File: src/rtl/mem_sink.sv
// mem_sink: arms on start, captures up to DATANUM words into a RAM by arrival order.
// Optional running sum of stored words when MEM_SINK_SUM_EN is defined.
module mem_sink #(
  parameter int DATA_W  = 16,
  parameter int DATANUM = 64,
  parameter int ADR_W   = 7,
  parameter int TIMEOUT = 1024
) (
  input  logic              clk,
  input  logic              reset_x,
  input  logic              start,
  input  logic              vi,
  input  logic              fi,
  input  logic [DATA_W-1:0] di,
  input  logic [ADR_W-1:0]  rd_adr,
  output logic [DATA_W-1:0] rd_data,
  output logic              busy,
  output logic              done,
  output logic              ovf,
  output logic              tout,
  output logic [ADR_W-1:0]  cnt
`ifdef MEM_SINK_SUM_EN
  ,
  output logic [DATA_W+ADR_W-1:0] sum
`endif
);

  localparam int TW    = (TIMEOUT > 1) ? $clog2(TIMEOUT) : 1;
  localparam int DEPTH = 1 << ADR_W;

  localparam logic [TW-1:0]    TLAST = TW'(TIMEOUT - 1);
  localparam logic [ADR_W-1:0] NLAST = ADR_W'(DATANUM);

  typedef enum logic [1:0] {
    IDLE,
    WAIT,
    CAPTURE,
    DONE
  } state_t;

  state_t           state;
  logic [TW-1:0]    timer;
  logic [ADR_W-1:0] cnt_nx;
  logic             wen;
  logic             arm;
  logic             tmo;

  logic [DATA_W-1:0] mem [DEPTH];

  assign cnt_nx = cnt + ADR_W'(1);
  assign tmo    = (timer == TLAST);
  assign arm    = start && (state == IDLE || state == DONE);
  assign wen    = vi && (state == WAIT || state == CAPTURE)
               && (cnt < NLAST);

  always_ff @(posedge clk) begin
    if (!reset_x) begin
      state <= IDLE;
      timer <= '0;
      busy  <= 1'b0;
      done  <= 1'b0;
      ovf   <= 1'b0;
      tout  <= 1'b0;
      cnt   <= '0;
    end else begin
      unique case (state)
        IDLE: begin
          if (start) begin
            state <= WAIT;
            busy  <= 1'b1;
            done  <= 1'b0;
            ovf   <= 1'b0;
            tout  <= 1'b0;
            cnt   <= '0;
            timer <= '0;
          end
        end
        WAIT: begin
          if (vi) begin
            cnt   <= ADR_W'(1);
            timer <= '0;
            if (DATANUM == 1 || fi) begin
              state <= DONE;
              busy  <= 1'b0;
              done  <= 1'b1;
            end else begin
              state <= CAPTURE;
            end
          end else if (fi) begin
            state <= DONE;
            busy  <= 1'b0;
            done  <= 1'b1;
            timer <= '0;
          end else if (tmo) begin
            state <= DONE;
            busy  <= 1'b0;
            done  <= 1'b1;
            tout  <= 1'b1;
            timer <= '0;
          end else begin
            timer <= timer + TW'(1);
          end
        end
        CAPTURE: begin
          if (vi) begin
            cnt   <= cnt_nx;
            timer <= '0;
            if (cnt_nx == NLAST || fi) begin
              state <= DONE;
              busy  <= 1'b0;
              done  <= 1'b1;
            end
          end else if (fi) begin
            state <= DONE;
            busy  <= 1'b0;
            done  <= 1'b1;
            timer <= '0;
          end else if (tmo) begin
            state <= DONE;
            busy  <= 1'b0;
            done  <= 1'b1;
            tout  <= 1'b1;
            timer <= '0;
          end else begin
            timer <= timer + TW'(1);
          end
        end
        DONE: begin
          // a restart in the same cycle as a stray word wins and clears ovf
          if (start) begin
            state <= WAIT;
            busy  <= 1'b1;
            done  <= 1'b0;
            ovf   <= 1'b0;
            tout  <= 1'b0;
            cnt   <= '0;
            timer <= '0;
          end else if (vi) begin
            ovf <= 1'b1;
          end
        end
        default: begin
          state <= IDLE;
          busy  <= 1'b0;
          timer <= '0;
        end
      endcase
    end
  end

  always_ff @(posedge clk) begin
    if (wen) begin
      mem[cnt] <= di;
    end
  end

  always_ff @(posedge clk) begin
    if (!reset_x) begin
      rd_data <= '0;
    end else begin
      rd_data <= mem[rd_adr];
    end
  end

`ifdef MEM_SINK_SUM_EN
  always_ff @(posedge clk) begin
    if (!reset_x) begin
      sum <= '0;
    end else if (arm) begin
      sum <= '0;
    end else if (wen) begin
      sum <= sum + {{ADR_W{1'b0}}, di};
    end
  end
`else
  logic unused_arm;
  assign unused_arm = arm;
`endif

endmodule

File: config.mk
export PLATFORM = ihp-sg13g2
export DESIGN_NAME = mem_sink
export DESIGN_NICKNAME = d
export VERILOG_FILES = /design/src/rtl/mem_sink.sv
export SDC_FILE = /design/constraint.sdc
export NUM_CORES = 2
export LEC_CHECK = 0
export ABC_AREA = 1
export BUFFER_PORTS_ARGS = -buffer_cell sg13g2_buf_2
export CAP_MARGIN = 40
export CORE_UTILIZATION = 45
export CTS_CLUSTER_DIAMETER = 100
export DETAILED_ROUTE_END_ITERATION = 10
export PLACE_DENSITY_LB_ADDON = 0.25
export SYNTH_ARGS = -nofsm -noshare
export SYNTH_HDL_FRONTEND = slang
export SYNTH_SLANG_ARGS = --single-unit
File: constraint.sdc
create_clock -name clk -period 1.9 [get_ports clk]
set_clock_uncertainty 0.05 [all_clocks]
set_input_delay 0 -clock clk [delete_from_list [all_inputs] [get_ports clk]]
set_output_delay 0 -clock clk [all_outputs]
set_load 0.005 [all_outputs]
==> results.toml <==
[critical_path]
r2r_end = "mem[61][9]$_DFFE_PP_"
crit_type = "input port to flop"
arrival_ps = 2120
crit_top_cell = "nand2_1"
path_delay_family = "buffers and inverters"
required_ps = 2150
path_cells = "dlygate4sd3_1 > buf_2 > inv_1 > nor2_1 > buf_2 > buf_1 > a22oi_1 > nand2_1 > nand2_1 > nand2_1 > nor2b_1 > dlygate4sd3_1"
worst-r2r-setup-slack_ps = 130
rr_startpoint = "state[0]$_SDFFE_PN0P_"
crit_fanout = 8
rr_worst_depth = 12
endpoint_kind = "flop"
critPathSlowestCell = "dlygate4sd3_1"
max_stage_delay_ps = 380
worstSetupStartpointType = "input port"
crit_buf_inv = 6

[sta]
final-setup-viol-count = 0
drv_slew = 0
fin_tns_setup_ps = 0
drv_fanout = 1
worst_pin_slew_ps = 568.4
slew_headroom_pct = 77.33
fin_crit_sh_pct = 98.74
max_clock_freq_mhz = 533.0
hold-worst-slack_ps = 79.42
rsz0062_at_grt = "true"
layout_min_cycle_time_ps = 1876
final-hold-violation-count = 0

[global_routing]
grt_usage_pct = 12.19
grt_remaining_overflow = 0
grt_max_degree = 17
antenna_found_initial = 2
grt_pass1_vias = 42070
grt_pass1_wl_um = 329800

[die]
rows = 119
die_w_um = 487.5
dieArea_sq_um = 237600
die_h_um = 487.5
start_util_pct = 45.30
coreArea_sq_um = 203400
ios = 55
taps = 0

[route]
wl_metal3_um = 104800
routed_wl_um = 228200
drtPass1Iterations = 5
dr_total_vias = 42720
drcViolationCount = 0
wl_per_cell_um = 31.91
ant_nets = 0
via_per_inst = 5.973
routedLengthmetal2_um = 111500
drtIter0Drc = 2802
metal4_length_um = 11200

[flow_run]
maxCapViolCount = 0

[yosys]
ys_seq_elements = 1063
syn_inst = 5479
avgSynthCellArea_sq_um = 16.82
synth_top_cells_by_count = "nand2_1 (1371), o21ai_1 (1111), dfrbpq_1 (1063)"
synth_top_cell_by_area = "dfrbpq_1"
synth_cell_types = 27
yosysMostFrequentCell = "nand2_1"
ys_top_cells_by_area = "dfrbpq_1 (57%), o21ai_1 (11%), nand2_1 (11%)"
synth_top_area_share_pct = 56.53
netlist_area_sq_um = 92130
synth_flop_cell = "dfrbpq_1"
yosysWarnings = 3
yosysSeqAreaShare_pct = 56.53

[placement]
hpwl_um = 174500
portBuffers = 54
postPlaceCellArea_sq_um = 101400
gp_congestion = 0.4658
dp.cells = 6931

[clock_tree]
clkSinkCount = 1063
h-tree-depth = 5
clockBufferDepth = 4
clk_pin_slew_ps = 30
clk_latency_ps = 420
cts_buffers = 183
cts_root_buf = "buf_16"
cts_tree = "done"

[pwr]
p_per_area_nw_per_um2 = 506.2
ir_drop_v = 0.04149
power_leakage_nw = 6421

[finish]
final_area_sq_um = 110500
nets = 7173
final_cells = 7152
drive_gt1_share_pct = 10.23
num-fill-cells = 11190
syn2layout_area_growth_pct = 19.92
final_util_pct = 54.32
antenna_cells = 0

[worst_hold_path]
worstHoldStart = "di[15]"
min_path_cells = 3
hold_path.class = "input port to flop"
whs_endpoint = "mem[55][15]$_DFFE_PP_"

[run_status]
outcome = "finished, violations left"
violations = "max-fanout violations"
-- layout by cell type (no fill, tap or decap), drive strengths merged --
cell type	Yosys	layout
tiehi	1	1063
nand3	178	178
inv	190	192
nor3	49	49
nand3b	6	6
a22oi	243	243
dlygate4sd3	0	26
a221oi	5	5
dfrbpq	1063	1063
buf	556	1139
nor4	10	10
nand4	35	35
and3	3	3
o21ai	1111	1111
nand2b	93	93
nor2	161	161
a21o	8	8
nor2b	75	75
a21oi	213	213
nand2	1479	1479
-- worst max path at each step --
stage                           from                endpoint  slack [ps]  depth (start not counted)
6_report                   rd_adr[3]  rd_data[15]$_SDFF_PN0_          20                         12
3_3_place_gp               rd_adr[2]  rd_data[10]$_SDFF_PN0_        -100                         14
5_1_grt        state[1]$_SDFFE_PN0P_   mem[46][13]$_DFFE_PP_          -2                         12
3_5_place_dp               rd_adr[0]   rd_data[7]$_SDFF_PN0_        -130                         12
4_1_cts                    rd_adr[3]  rd_data[15]$_SDFF_PN0_          60                         13
2_1_floorplan  state[0]$_SDFFE_PN0P_   mem[10][10]$_DFFE_PP_         520                         14
-- metrics by stage --
step	worst slack (ps)	power (mW)
after detailed placement	-128.1	34.32
after global routing	-2.388	57.08
final	23.94	55.93
after CTS	64.67	55.85
after global placement	-101.7	34.28
after floorplan	524.6	33.16
-- worst reg2reg max path, delay by kind of cell, from the launching register on --
family | cells | stage delay [ps]
compound gates | 1 | 120
flops | 1 | 210
buf+inv | 4 | 450
simple gates | 7 | 800
-- final cells by class --
| class | count | area (sq um) | area share [%] |
|---|---|---|---|
| tie cells | 1063 | 7715 | 6.983 |
| repair buffers | 975 | 9642 | 8.727 |
| flip-flops and latches | 1063 | 52080 | 47.13 |
| clock inverters | 2 | 18.14 | 0.01642 |
| inverters | 190 | 1040 | 0.9410 |
| multi-input cells | 3669 | 31400 | 28.42 |
| clock buffers | 190 | 8597 | 7.781 |
-- routing by layer --
metal	vias to the layer above	part of all wire (%)	global-route usage (%)
Metal5	-	0.31	0.07727
Metal4	42	4.9	0.3964
Metal3	1301	46	20.55
Metal2	19960	49	28.34
Metal1	21420	-	-
-- sequential cells by signal (all words and copies together) (netlist names) --
name and cells:
rd_data 16, mem 1024, tout 1, timer 10
done 1, cnt 7, state 2, ovf 1
busy 1
-- kinds of logic (layout without fill, tap and decap cells) --
kind of cell | count (synthesis) | in the layout | share of synthesized area, %
simple gates | 2089 | 2089 | 17.97
compound gates | 1580 | 1580 | 16.09
flops | 1063 | 1063 | 56.53
buf+inv | 746 | 1357 | 9.406
other cells | 1 | 1063 | 0.007878
-- power by group --
part	internal (mW)	switching, mW
registers	31.3	0.259
clock network	14.5	7.21
logic	0.781	1.88
-- timing repair --
| action | in CTS | in global routing |
|---|---|---|
| resized for setup | 0 | 12 |
| hold buffers | 25 | 1 |
| endpoints found under the hold margin | 87 | 1 |
| setup endpoints to repair | 0 | 13 |
| setup buffers | 0 | 3 |
Note: power is estimated with default switching activity, not from simulation.
